[src/rtl/char_slot_scheduler.sv]
// rtl/char_slot_scheduler.sv - falling-character slot table with move/match/spawn scan FSM
// One event per pass from IDLE; every pass scans the whole table one slot per cycle.
module char_slot_scheduler #(
  parameter int SLOTS       = 16,
  parameter int IDX_W       = 4,
  parameter int LOWER_BOUND = 480,
  parameter int MAX_MISS    = 8
) (
  input  logic             clk,
  input  logic             rst,
  input  logic             spawn_req,
  input  logic [7:0]       spawn_ascii,
  input  logic [9:0]       spawn_col,
  input  logic [9:0]       spawn_y,
  input  logic [2:0]       spawn_speed,
  output logic             spawn_ack,
  output logic             spawn_drop,
  input  logic             tick,
  input  logic             key_valid,
  input  logic [7:0]       key_ascii,
  input  logic [IDX_W-1:0] rd_idx,
  output logic             rd_valid,
  output logic [9:0]       rd_col,
  output logic [9:0]       rd_y,
  output logic [7:0]       rd_ascii,
  output logic [15:0]      score,
  output logic [7:0]       miss_cnt,
  output logic             gameover,
  output logic             busy
);

  typedef enum logic [2:0] {S_IDLE, S_MOVE, S_MATCH, S_REMOVE, S_SPAWN, S_ACK} state_t;
  state_t state_q, state_d;

  logic [SLOTS-1:0] active_q, active_d;
  logic [9:0]       col_q   [SLOTS];
  logic [9:0]       col_d   [SLOTS];
  logic [9:0]       y_q     [SLOTS];
  logic [9:0]       y_d     [SLOTS];
  logic [7:0]       ascii_q [SLOTS];
  logic [7:0]       ascii_d [SLOTS];
  logic [2:0]       speed_q [SLOTS];
  logic [2:0]       speed_d [SLOTS];

  logic [IDX_W-1:0] idx_q, idx_d;
  logic             best_found_q, best_found_d;
  logic [IDX_W-1:0] best_idx_q, best_idx_d;
  logic [9:0]       best_y_q, best_y_d;
  logic             free_found_q, free_found_d;
  logic [IDX_W-1:0] free_idx_q, free_idx_d;
  logic             collide_q, collide_d;
  logic             tick_pend_q, tick_pend_d;
  logic             key_pend_q, key_pend_d;
  logic [7:0]       key_ascii_q, key_ascii_d;
  logic [7:0]       match_key_q, match_key_d;
  logic [15:0]      score_q, score_d;
  logic [7:0]       miss_q, miss_d;
  logic             gameover_q, gameover_d;
  logic             rd_valid_q;
  logic [9:0]       rd_col_q, rd_y_q;
  logic [7:0]       rd_ascii_q;

  logic        last;
  logic        reject;
  logic [10:0] sum;

  assign last   = &idx_q;
  assign reject = gameover_q | ~free_found_q | collide_q;
  assign sum    = {1'b0, y_q[idx_q]} + {8'd0, speed_q[idx_q]};

  always_ff @(posedge clk) begin
    if (rst) state_q <= S_IDLE;
    else     state_q <= state_d;
  end

  // Raw strobes take part in dispatch so simultaneous events keep tick > key > spawn order
  always_comb begin
    state_d = state_q;
    case (state_q)
      S_IDLE: begin
        if (!gameover_q && (tick_pend_q || tick))           state_d = S_MOVE;
        else if (!gameover_q && (key_pend_q || key_valid))  state_d = S_MATCH;
        else if (spawn_req)                                 state_d = S_SPAWN;
      end
      S_MOVE:   if (last) state_d = S_IDLE;
      S_MATCH:  if (last) state_d = S_REMOVE;
      S_REMOVE: state_d = S_IDLE;
      S_SPAWN:  if (last) state_d = S_ACK;
      S_ACK:    state_d = S_IDLE;
      default:  state_d = S_IDLE;
    endcase
  end

  always_comb begin
    busy       = (state_q != S_IDLE);
    spawn_ack  = (state_q == S_ACK);
    spawn_drop = (state_q == S_ACK) && reject;
  end

  always_comb begin
    active_d     = active_q;
    col_d        = col_q;
    y_d          = y_q;
    ascii_d      = ascii_q;
    speed_d      = speed_q;
    score_d      = score_q;
    miss_d       = miss_q;
    gameover_d   = gameover_q;
    idx_d        = (state_q == S_IDLE) ? '0 : idx_q + IDX_W'(1);
    best_found_d = best_found_q;
    best_idx_d   = best_idx_q;
    best_y_d     = best_y_q;
    free_found_d = free_found_q;
    free_idx_d   = free_idx_q;
    collide_d    = collide_q;
    case (state_q)
      S_IDLE: begin
        best_found_d = 1'b0;
        best_idx_d   = '0;
        best_y_d     = '0;
        free_found_d = 1'b0;
        free_idx_d   = '0;
        collide_d    = 1'b0;
      end
      S_MOVE: begin
        if (active_q[idx_q] && !gameover_q) begin
          if (sum >= 11'(LOWER_BOUND)) begin
            active_d[idx_q] = 1'b0;
            if (miss_q != 8'hFF) miss_d = miss_q + 8'd1;
          end else begin
            y_d[idx_q] = sum[9:0];
          end
        end
      end
      S_MATCH: begin
        // Strict greater-than keeps the lower index on equal y
        if (active_q[idx_q] && ascii_q[idx_q] == match_key_q &&
            (!best_found_q || y_q[idx_q] > best_y_q)) begin
          best_found_d = 1'b1;
          best_idx_d   = idx_q;
          best_y_d     = y_q[idx_q];
        end
      end
      S_REMOVE: begin
        if (best_found_q && !gameover_q) begin
          active_d[best_idx_q] = 1'b0;
          if (score_q != 16'hFFFF) score_d = score_q + 16'd1;
        end
      end
      S_SPAWN: begin
        if (!active_q[idx_q] && !free_found_q) begin
          free_found_d = 1'b1;
          free_idx_d   = idx_q;
        end
        if (active_q[idx_q] && col_q[idx_q] == spawn_col) collide_d = 1'b1;
      end
      S_ACK: begin
        if (!reject) begin
          active_d[free_idx_q] = 1'b1;
          col_d[free_idx_q]    = spawn_col;
          y_d[free_idx_q]      = spawn_y;
          ascii_d[free_idx_q]  = spawn_ascii;
          speed_d[free_idx_q]  = spawn_speed;
        end
      end
      default: ;
    endcase
    if (miss_d >= 8'(MAX_MISS)) gameover_d = 1'b1;
  end

  always_comb begin
    key_ascii_d = key_valid ? key_ascii : key_ascii_q;
    tick_pend_d = (tick_pend_q | tick) & ~(state_q == S_IDLE && state_d == S_MOVE) & ~gameover_q;
    key_pend_d  = (key_pend_q | key_valid) & ~(state_q == S_IDLE && state_d == S_MATCH) & ~gameover_q;
    match_key_d = match_key_q;
    if (state_q == S_IDLE && state_d == S_MATCH) match_key_d = key_ascii_d;
  end

  always_ff @(posedge clk) begin
    if (rst) begin
      idx_q        <= '0;
      active_q     <= '0;
      best_found_q <= 1'b0;
      best_idx_q   <= '0;
      best_y_q     <= '0;
      free_found_q <= 1'b0;
      free_idx_q   <= '0;
      collide_q    <= 1'b0;
      tick_pend_q  <= 1'b0;
      key_pend_q   <= 1'b0;
      key_ascii_q  <= '0;
      match_key_q  <= '0;
      score_q      <= '0;
      miss_q       <= '0;
      gameover_q   <= 1'b0;
    end else begin
      idx_q        <= idx_d;
      active_q     <= active_d;
      best_found_q <= best_found_d;
      best_idx_q   <= best_idx_d;
      best_y_q     <= best_y_d;
      free_found_q <= free_found_d;
      free_idx_q   <= free_idx_d;
      collide_q    <= collide_d;
      tick_pend_q  <= tick_pend_d;
      key_pend_q   <= key_pend_d;
      key_ascii_q  <= key_ascii_d;
      match_key_q  <= match_key_d;
      score_q      <= score_d;
      miss_q       <= miss_d;
      gameover_q   <= gameover_d;
    end
  end

  always_ff @(posedge clk) begin
    col_q   <= col_d;
    y_q     <= y_d;
    ascii_q <= ascii_d;
    speed_q <= speed_d;
  end

  // Data fields only follow active slots so the render path keeps its last image
  always_ff @(posedge clk) begin
    if (rst) begin
      rd_valid_q <= 1'b0;
      rd_col_q   <= '0;
      rd_y_q     <= '0;
      rd_ascii_q <= '0;
    end else begin
      rd_valid_q <= active_q[rd_idx];
      if (active_q[rd_idx]) begin
        rd_col_q   <= col_q[rd_idx];
        rd_y_q     <= y_q[rd_idx];
        rd_ascii_q <= ascii_q[rd_idx];
      end
    end
  end

  assign rd_valid = rd_valid_q;
  assign rd_col   = rd_col_q;
  assign rd_y     = rd_y_q;
  assign rd_ascii = rd_ascii_q;
  assign score    = score_q;
  assign miss_cnt = miss_q;
  assign gameover = gameover_q;

endmodule

[config.mk]
export PLATFORM = ihp-sg13g2
export DESIGN_NAME = char_slot_scheduler
export DESIGN_NICKNAME = d
export VERILOG_FILES = /design/src/rtl/char_slot_scheduler.sv
export SDC_FILE = /design/constraint.sdc
export NUM_CORES = 1
export LEC_CHECK = 0
export BUFFER_PORTS_ARGS = -buffer_cell sg13g2_buf_2
export CORE_AREA = 20 20 479 482
export DETAILED_ROUTE_END_ITERATION = 7
export DIE_AREA = 0 0 499 502
export PLACE_DENSITY = 0.55
export SYNTH_ARGS = -nofsm -noshare
export SYNTH_HDL_FRONTEND = slang
export SYNTH_SLANG_ARGS = --single-unit
export TNS_END_PERCENT = 5
[constraint.sdc]
create_clock -name clk -period 2.42 [get_ports clk]
set_input_delay 0.484 -clock clk [delete_from_list [all_inputs] [get_ports clk]]
set_output_delay 0.484 -clock clk [all_outputs]
set_load 0.1 [all_outputs]
[ihp-sg13g2_excerpts/config.mk]
# Some lines of ihp-sg13g2/config.mk
# A value set with ?= is a default, which the design's own settings replace.
export DONT_USE_CELLS += \
sg13g2_lgcp_1 \
sg13g2_sighold \
sg13g2_slgcp_1 \
sg13g2_dfrbp_2
export MIN_ROUTING_LAYER    ?= Metal2
export MAX_ROUTING_LAYER    ?= Metal5
[ihp-sg13g2_excerpts/tech.lef]
# Some lines of ihp-sg13g2/lef/sg13g2_tech.lef
LAYER Metal1
  TYPE ROUTING ;
  DIRECTION HORIZONTAL ;
  PITCH 0.42 ;
  WIDTH 0.16 ;
END Metal1
LAYER Metal2
  TYPE ROUTING ;
  DIRECTION VERTICAL ;
  PITCH 0.48 ;
  WIDTH 0.20 ;
END Metal2
LAYER Metal3
  TYPE ROUTING ;
  DIRECTION HORIZONTAL ;
  PITCH 0.42 ;
  WIDTH 0.20 ;
END Metal3
LAYER Metal4
  TYPE ROUTING ;
  DIRECTION VERTICAL ;
  PITCH 0.48 ;
  WIDTH 0.20 ;
END Metal4
LAYER Metal5
  TYPE ROUTING ;
  DIRECTION HORIZONTAL ;
  PITCH 0.42 ;
  WIDTH 0.20 ;
END Metal5
# Some lines of ihp-sg13g2/lef/sg13g2_stdcell.lef
SITE CoreSite
  CLASS CORE ;
  SIZE 0.48 BY 3.78 ;
END CoreSite
[ihp-sg13g2_excerpts/setRC.tcl]
# Some lines of ihp-sg13g2/setRC.tcl
# Resistance in kohm and capacitance in pF, per um of wire. Final timing uses extracted values instead.
set_layer_rc -layer Metal2 -resistance 2.53519E-03 -capacitance 1.69121E-04
set_layer_rc -layer Metal3 -resistance 1.54329E-03 -capacitance 1.82832E-04
set_layer_rc -layer Metal4 -resistance 6.31424E-04 -capacitance 1.66454E-04
set_layer_rc -layer Metal5 -resistance 6.84051E-04 -capacitance 8.57431E-05
set_wire_rc -signal -resistance 2.07259E-03 -capacitance 1.73072E-04
set_wire_rc -clock -resistance 2.48603E-03 -capacitance 1.44812E-04
[ihp-sg13g2_excerpts/cells.lib]
/* Excerpt of the cell library that the flow read, with its values unchanged. It holds, for a
   selection of cell families, the type with the most total area after synthesis of run 1. Some
   cells of the worst setup path after synthesis of run 1 are included. Delay tables are given for
   some arcs of that path. Of an arc's conditions, only those that set its delay on the path are
   kept. Everything else is left out. */
/* ihp-sg13g2/lib/sg13g2_stdcell_typ_1p20V_25C.lib */
library (sg13g2_stdcell_typ_1p20V_25C) {
  delay_model : table_lookup;
  capacitive_load_unit (1,pf);
  leakage_power_unit : "1pW";
  time_unit : "1ns";
  voltage_unit : "1V";
  nom_temperature : 25;
  nom_voltage : 1.2;
  operating_conditions (sg13g2_stdcell_typ_1p20V_25C) {
    process : 1;
    temperature : 25;
    voltage : 1.2;
  }
  lu_table_template (TIMING_DELAY_7x7ds1) {
    variable_1 : input_net_transition;
    variable_2 : total_output_net_capacitance;
  }
  cell (sg13g2_a21oi_1) {
    area : 9.072;
    cell_leakage_power : 114.477;
    pin (Y) {
      direction : "output";
      function : "!((A1*A2)+B1)";
    }
    pin (A1) {
      direction : "input";
      capacitance : 0.00301392;
      rise_capacitance : 0.00298592;
      fall_capacitance : 0.00304192;
    }
    pin (A2) {
      direction : "input";
      capacitance : 0.00304949;
      rise_capacitance : 0.00309582;
      fall_capacitance : 0.00300316;
    }
    pin (B1) {
      direction : "input";
      capacitance : 0.00287829;
      rise_capacitance : 0.0029488;
      fall_capacitance : 0.00280779;
    }
  }
  cell (sg13g2_buf_1) {
    area : 7.2576;
    cell_leakage_power : 110.317;
    pin (X) {
      direction : "output";
      function : "A";
    }
    pin (A) {
      direction : "input";
      capacitance : 0.00226339;
      rise_capacitance : 0.00229273;
      fall_capacitance : 0.00223405;
    }
  }
  cell (sg13g2_dfrbpq_1) {
    area : 48.9888;
    cell_leakage_power : 510.516;
    pin (Q) {
      direction : "output";
      function : "IQ";
    }
    pin (CLK) {
      direction : "input";
      capacitance : 0.00276968;
      rise_capacitance : 0.00296935;
      fall_capacitance : 0.00253673;
    }
    pin (D) {
      direction : "input";
      capacitance : 0.00141962;
      rise_capacitance : 0.00140953;
      fall_capacitance : 0.00142972;
    }
    pin (RESET_B) {
      direction : "input";
      capacitance : 0.00508666;
      rise_capacitance : 0.00509659;
      fall_capacitance : 0.00507838;
    }
    ff (IQ,IQN) {
      clear : "RESET_B'";
      clocked_on : "CLK";
      next_state : "D";
    }
  }
  cell (sg13g2_mux4_1) {
    area : 38.1024;
    cell_leakage_power : 464.975;
    pin (X) {
      direction : "output";
      function : "(A0*(!S0*!S1))+(A1*(S0*!S1))+(A2*(!S0*S1))+(A3*(S0*S1))";
      timing () {
        related_pin : "S0";
        timing_sense : negative_unate;
        timing_type : combinational;
        when : "(A2 * !A3 * S1)";
        cell_fall (TIMING_DELAY_7x7ds1) {
          index_1 ("0.0186, 0.0966, 0.174, 0.3294, 0.6408, 1.263, 2.5074");
          index_2 ("0.001, 0.0234, 0.039, 0.0648, 0.108, 0.18, 0.3");
          values ( \
            "0.194835, 0.275779, 0.316005, 0.376246, 0.473544, 0.633285, 0.898353", \
            "0.234428, 0.315231, 0.355565, 0.416041, 0.513167, 0.672991, 0.938279", \
            "0.259685, 0.3404, 0.380296, 0.440952, 0.538142, 0.697789, 0.963171", \
            "0.296848, 0.377372, 0.417106, 0.477745, 0.574825, 0.734406, 0.999884", \
            "0.352369, 0.433161, 0.472763, 0.533236, 0.630368, 0.789764, 1.05485", \
            "0.432988, 0.514317, 0.554269, 0.61458, 0.711835, 0.871289, 1.13639", \
            "0.545097, 0.628162, 0.66899, 0.729649, 0.827378, 0.987331, 1.25271" \
          );
        }
      }
    }
    pin (A0) {
      direction : "input";
      capacitance : 0.0027824;
      rise_capacitance : 0.00282588;
      fall_capacitance : 0.00273892;
    }
    pin (A1) {
      direction : "input";
      capacitance : 0.00275974;
      rise_capacitance : 0.00280055;
      fall_capacitance : 0.00271894;
    }
    pin (A2) {
      direction : "input";
      capacitance : 0.00278105;
      rise_capacitance : 0.0028228;
      fall_capacitance : 0.0027393;
    }
    pin (A3) {
      direction : "input";
      capacitance : 0.00284281;
      rise_capacitance : 0.00288339;
      fall_capacitance : 0.00280222;
    }
    pin (S0) {
      direction : "input";
      capacitance : 0.00824878;
      rise_capacitance : 0.00983066;
      fall_capacitance : 0.0066669;
    }
    pin (S1) {
      direction : "input";
      capacitance : 0.00501805;
      rise_capacitance : 0.0050733;
      fall_capacitance : 0.0049628;
    }
  }
  cell (sg13g2_nor4_1) {
    area : 10.8864;
    pin (Y) {
      direction : "output";
      function : "!(A+B+C+D)";
      timing () {
        related_pin : "C";
        timing_sense : negative_unate;
        timing_type : combinational;
        cell_rise (TIMING_DELAY_7x7ds1) {
          index_1 ("0.0186, 0.0966, 0.174, 0.3294, 0.6408, 1.263, 2.5074");
          index_2 ("0.001, 0.0234, 0.039, 0.0648, 0.108, 0.18, 0.3");
          values ( \
            "0.0976314, 0.364548, 0.54786, 0.850522, 1.35733, 2.20188, 3.60953", \
            "0.121566, 0.390387, 0.574334, 0.877756, 1.38513, 2.22972, 3.63807", \
            "0.138547, 0.414868, 0.598958, 0.902999, 1.41077, 2.25563, 3.66303", \
            "0.163263, 0.464243, 0.65016, 0.954189, 1.46602, 2.3075, 3.71508", \
            "0.196513, 0.553397, 0.750414, 1.06015, 1.56927, 2.41505, 3.82401", \
            "0.248166, 0.692321, 0.918785, 1.25439, 1.78005, 2.62844, 4.03674", \
            "0.331906, 0.897811, 1.17703, 1.5711, 2.1554, 3.04668, 4.46944" \
          );
        }
      }
    }
    pin (A) {
      direction : "input";
      capacitance : 0.00298675;
      rise_capacitance : 0.0029524;
      fall_capacitance : 0.00302109;
    }
    pin (B) {
      direction : "input";
      capacitance : 0.003003;
      rise_capacitance : 0.00299387;
      fall_capacitance : 0.00301212;
    }
    pin (C) {
      direction : "input";
      capacitance : 0.00297233;
      rise_capacitance : 0.00298617;
      fall_capacitance : 0.00295848;
    }
    pin (D) {
      direction : "input";
      capacitance : 0.00283259;
      rise_capacitance : 0.00292446;
      fall_capacitance : 0.00274073;
    }
  }
}
Use of the excerpt's cells after synthesis of run 1
- instances and area (cell ; number ; total area (µm²)):
    dfrbpq_1 ; 612 ; 29981.1
    mux4_1 ; 289 ; 11011.6
    a21oi_1 ; 226 ; 2050.3
    buf_1 ; 273 ; 1981.3
    nor4_1 ; 8 ; 87.1
    types not in the excerpt (29) ; 1410 ; 17635.2
    total ; 2818 ; 62746.6

Worst setup path after synthesis of run 1, arc by arc
No wires, ideal clock.
- path type: register to register
- launch clock arrival: 0.0000 ns
- arc by arc (cell ; pins ; edge in and out ; input transition (ns) ; load capacitance (pF) ; arc delay (ns)):
    dfrbpq_1 ; CLK->Q ; rise->rise ; 0.0000 ; 0.0087 ; 0.1698
    buf_8 ; A->X ; rise->rise ; 0.0467 ; 0.0732 ; 0.0979
    buf_8 ; A->X ; rise->rise ; 0.0502 ; 0.0527 ; 0.0916
    buf_8 ; A->X ; rise->rise ; 0.0406 ; 0.0755 ; 0.0958
    buf_8 ; A->X ; rise->rise ; 0.0512 ; 0.0864 ; 0.1053
    buf_2 ; A->X ; rise->rise ; 0.0567 ; 0.0702 ; 0.1778
    buf_2 ; A->X ; rise->rise ; 0.1514 ; 0.0911 ; 0.2450
    buf_2 ; A->X ; rise->rise ; 0.1941 ; 0.0983 ; 0.2675
    mux4_1 ; S0->X ; rise->fall ; 0.2088 ; 0.0027 ; 0.2742
    mux4_1 ; A1->X ; fall->fall ; 0.0404 ; 0.0050 ; 0.1847
    xor2_1 ; B->X ; fall->fall ; 0.0507 ; 0.0030 ; 0.0992
    nor4_1 ; C->Y ; fall->rise ; 0.0483 ; 0.0030 ; 0.1305
    a21oi_1 ; A1->Y ; rise->fall ; 0.1155 ; 0.0028 ; 0.0823
    nor2_1 ; B->Y ; fall->rise ; 0.0542 ; 0.0014 ; 0.0484
- arrival time: 2.0700 ns
- required time: 2.2984 ns
- setup slack: 0.2284 ns

==> results_dict.tcl, run 1 <==
set metrics [dict create \
    r2r_setup_slack_ns 0.05 \
    hold_depth 2 \
    syn_area_mm2 0.06275 \
    hold_viol 0 \
    synthFlopType "dfrbpq_1" \
    p_per_area_mw_per_mm2 339.6 \
    clk_pin_slew_worst_paths_ns 0.03 \
    status "finished, violations left" \
    grt.total_usage_pct 7.713 \
    power_leakage_nw 8957 \
    violations "fanout limit" \
    dp_hpwl_um 118700 \
    reg2reg_to "y_q[92]" \
    cts_max_level 4 \
    reg2regPathDepth 14 \
    cp-end-kind "flip-flop" \
    worst_pin_slew_ns 0.5412 \
    drt_first_pass_iters 5 \
    clock_sinks 612 \
    rsz0062_at_grt "true" \
    place_congestion 0.4868 \
    ys_types 34 \
    synth.ff_latch_count 612 \
    syn_to_final_growth_pct 18.08 \
    final_common_cell "tiehi" \
    drive_above_1_share_pct 10.99 \
    fin_crit_sh_pct 97.87 \
    maxSlewViolCount 0 \
    clockRootBuffer "buf_16" \
    min_to "rd_y[3]" \
    grt_pass1_vias 25730 \
    nets 3821 \
    num_antenna_cells 0 \
    vias 24820 \
    die_y_um 502 \
    pre_cts_slack_ns -0.2118 \
    skew_ns 0.009696 \
    overflow 0 \
    final_cell_mix "tiehi, dfrbpq_1, mux2_1, buf_1, mux4_1" \
    io_buffers 104 \
    fmax_mhz 422.2 \
    slew_headroom_pct 78.41 \
    worst-setup-path-type "flip-flop to flip-flop" \
    worstReg2RegStart "idx_q[2]" \
    wl_per_cell_um 40.51 \
    layout_setup_ws_ns 0.05154 \
    totalWireLength_um 152900 \
    cts-buffers-inserted 94 \
    tapCellCount 0 \
    initial_core_util_pct 29.93 \
    min_path_type "flip-flop to flip-flop" \
    required_ns 2.64 \
    core-area_mm2 0.2097 \
    crit_fanout 8 \
    drt_iter0_markers 1569 \
    min_period_ns 2.368 \
    grt_pass1_wl_um 217000 \
    drv_cap 0 \
    start_kind "flip-flop" \
    die-area_mm2 0.2505 \
    setup_tns_ns 0 \
    clockBufferDepth 3 \
    antenna_found_initial 1 \
    setup_violations 0 \
    ys_warn_count 1 \
    rows 121 \
    ios 105 \
    avgSynthCellArea_um2 22.27 \
    drv_fanout 1 \
    power_mw 25.16 \
    ir_worst_vdd_mv 31.49 \
    drc_errors 0 \
    seq_area_frac_synth_pct 47.78 \
    die_w_um 499 \
    clock_latency_ns 0.35 \
    hold_start "rd_y[3]" \
    cts_tree "done" \
    synth_cells 2818 \
    vias_per_cell 6.576 \
    ant_nets 0 \
    grt_start_max_net_pins 17 \
    cp.arrival_ns 2.58 \
]
layer usage:
metal	vias to the layer above	part of all wire [%]	GRT usage [%]	routed length, µm
Metal2	11740	50	18.01	77040
Metal3	549	47	13.10	71310
Metal1	12500	-	-	-
Metal5	-	0.39	0.08306	599
Metal4	34	2.6	0.1009	3961
report_power, final:
part           total, mW  switching, mW  internal (mW)
Sequential          13.6          0.150           13.5
Combinational       2.53           1.20           1.33
Clock               9.02           3.19           5.83
layout make-up:
cell class                 count  area, µm²
clock buffer                  97       4400
clock inverter                 1      10.89
timing repair buffer         616       6338
fill                       12970     135600
sequential                   612      29990
inverter                      63      342.9
multi-input combinational   1774      28580
tie                          612       4442
cells in the mapped netlist (25+ instances only):
cell type	count	share of area, %
and2_1	50	0.72
mux4_1	289	18
nand2b_1	49	0.71
xnor2_1	29	0.67
dfrbpq_1	612	48
o21ai_1	35	0.51
mux2_1	410	12
nor2_1	233	2.7
nor3_1	41	0.59
buf_1	273	3.2
nand3_1	33	0.48
a21oi_1	226	3.3
nand2_1	87	1.0
a221oi_1	35	0.81
buf_8	49	1.8
inv_1	63	0.55
buf_2	25	0.36
a22oi_1	164	2.8
sequential cells by signal (all words and copies together), names as in the netlist, 8 cells and up:
name	flops
y_q	160
best_y_q	10
rd_y	10
score	16
match_key_q	8
key_ascii_q	8
col_q	160
miss_cnt	8
active_q	16
speed_q	48
ascii_q	128
rd_col	10
rd_ascii	8
what timing repair did:
item,CTS,global route
pin swaps,8,20
cloned,0,0
setup buffers,8,19
hold buffers,0,0
resized for setup,13,34
setup endpoints to repair,134,187
stage by stage:
stage / instances / utilization, % / area (µm²) / hold slack [ns]
floorplan: 3429 / - / 67190 / 0.2624
global placement: 3652 / 33.03 / 69240 / 0.2939
detailed placement: 3652 / 33.03 / 69240 / 0.2974
CTS: 3757 / 35.19 / 73770 / 0.2504
global route: 3775 / 35.34 / 74100 / 0.2383
finish: 3775 / 35.34 / 74100 / 0.3033
cell families after synthesis:
group	count (synthesis)	synth area share (%)
compound gates	466	7.552
xor+xnor	46	1.064
buf+inv	431	6.737
flops	612	47.78
mux	699	29.40
other cells	1	0.01157
simple gates	563	7.449
worst max-delay path, cell delays in order, from the launching register on:
cell and delay (ns):
dfrbpq_2 0.20, buf_8 0.11, mux4_1 0.30, a22oi_1 0.14, nand4_1 0.18, a221oi_1 0.26
o21ai_1 0.11, a21o_1 0.15, buf_8 0.10, buf_8 0.08, a221oi_1 0.21, buf_4 0.19
buf_8 0.10, nor2_1 0.04, a21oi_1 0.06
worst max path at each step:
stage / slack (ns) / endpoint / startpoint / depth (start not counted)
final: 0.05 / y_q[92] / idx_q[2] / 14
after global routing: -0.07 / y_q[48] / idx_q[1] / 14
after CTS: 0.003 / y_q[140] / idx_q[2] / 15
after detailed placement: -0.21 / y_q[55] / idx_q[0] / 15
after global placement: -0.12 / y_q[79] / idx_q[0] / 15
after floorplan: 0.23 / collide_q / idx_q[0] / 13
(Power assumes the default switching activity.)
==> inputs of run 2 (changes only) <==
SETUP_SLACK_MARGIN = 0.3   (was default)
SLEW_MARGIN = 20   (was default)
==> run 2 against run 1 <==
  * The flow finishes with violations (fanout limit, setup timing)
  * Sequential share of layout area decreased by 0.34 points
  * Global-route usage about the same
  * Non-clock buffer count increased by 28
  * Combinational power is 3% lower
  * Final cell count rose by 0.74%
  * Register-to-register slack lost 0.05 ns
  * Sequential cell count stayed put
  * Setup slack worse by 0.054 ns
  * Final area up 0.84%
  * Maximum frequency shrank 2.2%
  * Critical path type unchanged
  * Largest power group unchanged
  * Highest routed layer unchanged
==> results_dict.tcl, run 2 (same netlist as run 1, synthesis figures left out) <==
set metrics [dict create \
    die_w_um 499 \
    layout_setup_ws_ns -0.002628 \
    final_common_cell "tiehi" \
    status "finished, violations left" \
    critPathTopFamily "buffers and inverters" \
    wl_per_cell_um 40.38 \
    clk_pin_slew_worst_paths_ns 0.02 \
    min_period_ns 2.423 \
    clock_sinks 612 \
    power_mw 25.12 \
    place_congestion 0.5231 \
    reg_top3 "col_q: 160 flops, y_q: 160 flops, ascii_q: 128 flops" \
    cp.arrival_ns 2.62 \
    required_ns 2.62 \
    start_kind "flip-flop" \
    clockBufferDepth 3 \
    grt_use_metal3_pct 12.99 \
    cp_num_cells 17 \
    reg2reg_to "y_q[12]" \
    grt_start_max_net_pins 17 \
    cts_max_level 4 \
    slew_headroom_pct 78.23 \
    worstPathCellList "buf_2 > mux4_1 > a22oi_1 > nand4_1 > buf_1 > buf_1 > buf_1 > buf_1 > buf_1 > buf_1 > buf_1 > buf_1 > a21oi_1 > xnor2_1 > buf_2 > o21ai_1 > a22oi_1" \
    setup_violations 1 \
    top_usage_layer "Metal2" \
    final_cell_count_no_fill 3803 \
    nets 3849 \
    grt_pass1_wl_um 217900 \
    rows 121 \
    maxSlewViolCount 0 \
    rsz0062_at_grt "true" \
    reg2regPathDepth 17 \
    final_cell_mix "tiehi, dfrbpq_1, mux2_1, buf_1, mux4_1" \
    tapCellCount 0 \
    min_path_type "flip-flop to flip-flop" \
    vias 24870 \
    skew_ns 0.01597 \
    core-area_mm2 0.2097 \
    clock_latency_ns 0.35 \
    num_antenna_cells 0 \
    initial_core_util_pct 29.93 \
    cts-hold-fix-buffers 0 \
    overflow 0 \
    cp-endpoint "y_q[12]" \
    grt_pass1_vias 25860 \
    ant_nets 0 \
    antenna_found_initial 1 \
    fmax_mhz 412.8 \
    violations "fanout limit, setup timing" \
    worst_pin_slew_ns 0.5459 \
    io_buffers 104 \
    metal2_usage_pct 18.30 \
    worstReg2RegStart "idx_q[3]" \
    grt.total_usage_pct 7.729 \
    r2r_setup_slack_ns -0.003 \
    setup_tns_ns -0.002628 \
    clockRootBuffer "buf_16" \
    die_y_um 502 \
    drive_above_1_share_pct 13.80 \
    cpMostUsedCell "buf_1" \
    cts_tree "done" \
    hold_viol 0 \
    drc_errors 0 \
    p_per_area_mw_per_mm2 336.2 \
    worst-setup-path-type "flip-flop to flip-flop" \
    ir_worst_vdd_mv 7.539 \
    syn_to_final_growth_pct 19.07 \
    fin_crit_sh_pct 100.1 \
    max_stage_delay_ns 0.24 \
    drv_cap 0 \
    cts-buffers-inserted 94 \
    dp_hpwl_um 119000 \
    drt_first_pass_iters 4 \
    totalWireLength_um 153600 \
    use_metal4_pct 0.1191 \
    crit_buf_inv 10 \
    power_leakage_nw 8918 \
    drv_fanout 1 \
    cp-end-kind "flip-flop" \
    die-area_mm2 0.2505 \
    critPathLaunch "idx_q[3]" \
    vias_per_cell 6.540 \
    place_inst 3677 \
    drt_iter0_markers 1478 \
    crit_fanout 7 \
    crit_slowest_cell "mux4_1" \
    ios 105 \
]
## run 2: where the power goes
group / total [mW] / switching, mW / internal, mW
sequential: 13.6 / 0.153 / 13.5
combinational: 2.46 / 1.18 / 1.27
clock: 9.04 / 3.21 / 5.83
total: 25.1 / 4.55 / 20.6
## run 2: worst min-delay path: stages (launching register included)
cell	delay, ns
dfrbpq_1	0.17
nand2b_1	0.04
a21oi_1	0.05
## run 2: metal layers
metal	vias to the layer above	wire, µm
Metal1	12510	-
Metal2	11840	78610
Metal3	513	70890
Metal4	13	3890
Metal5	-	168
## run 2: layout make-up
cell class	instances	area, µm²
Clock buffer	97	4400
Clock inverter	1	10.89
Fill cell	12970	134900
Inverter	63	342.9
Multi-Input combinational cell	1774	28980
Sequential cell	612	29980
Tie cell	612	4442
Timing Repair Buffer	644	6561
## run 2: how the worst min path moves through the flow
| stage | start | endpoint | depth (start not counted) |
|---|---|---|---|
| global placement | rd_col[1] | rd_col[1] | 2 |
| CTS | spawn_ascii[6] | ascii_q[126] | 2 |
| finish | rd_col[4] | rd_col[4] | 2 |
| detailed placement | rd_y[9] | rd_y[9] | 2 |
| global route | spawn_ascii[6] | ascii_q[126] | 2 |
| floorplan | collide_q | collide_q | 2 |
## run 2: through the flow
stage | cell area (µm²) | util (%) | setup WS (ns) | hold WS [ns]
after detailed placement | 69280 | 33.04 | -0.1320 | 0.2975
after global placement | 69280 | 33.04 | -0.1574 | 0.2959
after CTS | 74090 | 35.34 | 0.06115 | 0.2546
final | 74720 | 35.64 | -0.002628 | 0.3010
after global routing | 74720 | 35.64 | -0.1610 | 0.2346
after floorplan | 67200 | - | 0.3053 | 0.2624
## run 2: what timing repair did
item,in CTS,in global routing
setup endpoints to repair,207,251
gates resized for setup,34,133
setup buffers,21,7
hold endpoints to repair,0,0
pin swaps,15,21
==> inputs of run 3 (changes only) <==
==> constraint.sdc (replaced) <==
create_clock -name clk -period 2.42 [get_ports clk]
set_input_delay 0.726 -clock clk [delete_from_list [all_inputs] [get_ports clk]]
set_output_delay 0.726 -clock clk [all_outputs]
set_load 0.1 [all_outputs]
==> run 3 against run 2 <==
  * The run ends with fanout limit unresolved
  * Final area down 0.49%
  * Routed wire length down 0.47%
  * Total power is 0.20% higher
  * Hold slack hardly changed
  * Clock power about the same
  * Critical path type unchanged
  * Highest routed layer unchanged
==> results_dict.tcl, run 3 (same netlist as run 1, synthesis figures left out) <==
set metrics [dict create \
    clk_pin_slew_worst_paths_ns 0.03 \
    io_buffers 104 \
    antenna_found_initial 2 \
    cts-hold-fix-buffers 0 \
    cts_max_level 4 \
    final_common_cell "tiehi" \
    status "finished, violations left" \
    core-area_mm2 0.2097 \
    design_area_mm2 0.07436 \
    grt_pass1_wl_um 217900 \
    drive_above_1_share_pct 11.26 \
    clockBufferDepth 3 \
    rows 121 \
    clock_latency_ns 0.35 \
    min_path_type "flip-flop to flip-flop" \
    drt_iter0_markers 1546 \
    nFillCells 12920 \
    totalWireLength_um 152800 \
    worst_pin_slew_ns 0.5715 \
    rsz0062_at_grt "true" \
    ant_nets 0 \
    fin_crit_sh_pct 99.72 \
    p_per_area_mw_per_mm2 338.5 \
    reg_top3 "col_q: 160 flops, y_q: 160 flops, ascii_q: 128 flops" \
    violations "fanout limit" \
    power_leakage_nw 8953 \
    skew_ns 0.01054 \
    maxSlewViolCount 0 \
    grt.total_usage_pct 7.722 \
    die_w_um 499 \
    die_y_um 502 \
    cp-end-kind "flip-flop" \
    grt_pass1_vias 26050 \
    worst-setup-path-type "flip-flop to flip-flop" \
    ir_worst_vdd_mv 4.414 \
    initial_core_util_pct 29.93 \
    drt_first_pass_iters 5 \
    dp_hpwl_um 118500 \
    die-area_mm2 0.2505 \
    nets 3847 \
    drv_fanout 1 \
    place_congestion 0.5045 \
    setup_violations 0 \
    clockRootBuffer "buf_16" \
    final_cell_mix "tiehi, dfrbpq_1, mux2_1, buf_1, mux4_1" \
    ios 105 \
    drc_errors 0 \
    grt_start_max_net_pins 17 \
    place_area_mm2 0.06938 \
    fmax_mhz 414.4 \
    vias 24960 \
    slew_headroom_pct 77.21 \
    min_period_ns 2.413 \
    cp.arrival_ns 2.63 \
    overflow 0 \
    num_antenna_cells 0 \
    vias_per_cell 6.568 \
    drv_cap 0 \
    clock_sinks 612 \
    setup_tns_ns 0 \
    crit_fanout 8 \
    hold_viol 0 \
    required_ns 2.64 \
    cts-buffers-inserted 94 \
    wl_per_cell_um 40.21 \
    start_kind "flip-flop" \
    syn_to_final_growth_pct 18.50 \
    tapCellCount 0 \
    cts_tree "done" \
]
## run 3: final cells by class
type                       instances  area [µm²]  share of cell area, %
sequential                       612       29990                  40.33
multi-input combinational       1774       28580                  38.43
timing repair buffer             642        6595                  8.870
tie                              612        4442                  5.973
clock buffer                      97        4400                  5.917
inverter                          63       346.6                 0.4660
clock inverter                     1       10.89                0.01464
## run 3: per-layer routing
metal / track usage [%] / wire length (µm) / up-vias
Metal5: 0 / 65 / -
Metal4: 0.3671 / 5314 / 9
Metal3: 12.83 / 70520 / 567
Metal2: 18.22 / 76940 / 11850
Metal1: - / - / 12540
## run 3: final timing paths
kind	from	endpoint	slack [ns]	cells past startpoint
max	idx_q[2]	y_q[80]	0.007	15
min	rd_ascii[0]	rd_ascii[0]	0.30	2
max reg2reg	idx_q[2]	y_q[80]	0.007	15
min reg2reg	rd_ascii[0]	rd_ascii[0]	0.30	2
## run 3: where the power goes
group / switching, mW / internal, mW / total, mW
Sequential: 0.149 / 13.5 / 13.6
Combinational: 1.20 / 1.31 / 2.51
Clock: 3.21 / 5.83 / 9.05
## run 3: timing repair
item / CTS / global route
setup endpoints to repair: 206 / 206
gates resized for setup: 45 / 30
pin swaps: 16 / 15
setup buffers: 29 / 3
## run 3: critical path, cell delays in order (launching register included)
cell and delay, ns:
dfrbpq_2 0.19, buf_8 0.11, buf_4 0.17, mux4_1 0.29, a22oi_1 0.14, a22oi_1 0.12
a221oi_1 0.20, o21ai_1 0.11, a21o_1 0.14, buf_4 0.10, buf_8 0.09, a221oi_1 0.23
buf_4 0.20, buf_1 0.09, nor2_1 0.04, a21oi_1 0.06
## run 3: per-stage QoR
stage               hold WS (ns)  total power [mW]  worst slack, ns  std cells  util (%)
floorplan                 0.2624             15.43           0.3021       3429         -
global placement          0.2932             16.11         -0.05425       3671     33.09
detailed placement        0.2973             16.11          -0.1272       3671     33.09
CTS                       0.3060             25.19          0.09155       3798     35.39
global route              0.3203             25.79         -0.07909       3801     35.47
finish                    0.3005             25.17         0.006766       3801     35.47
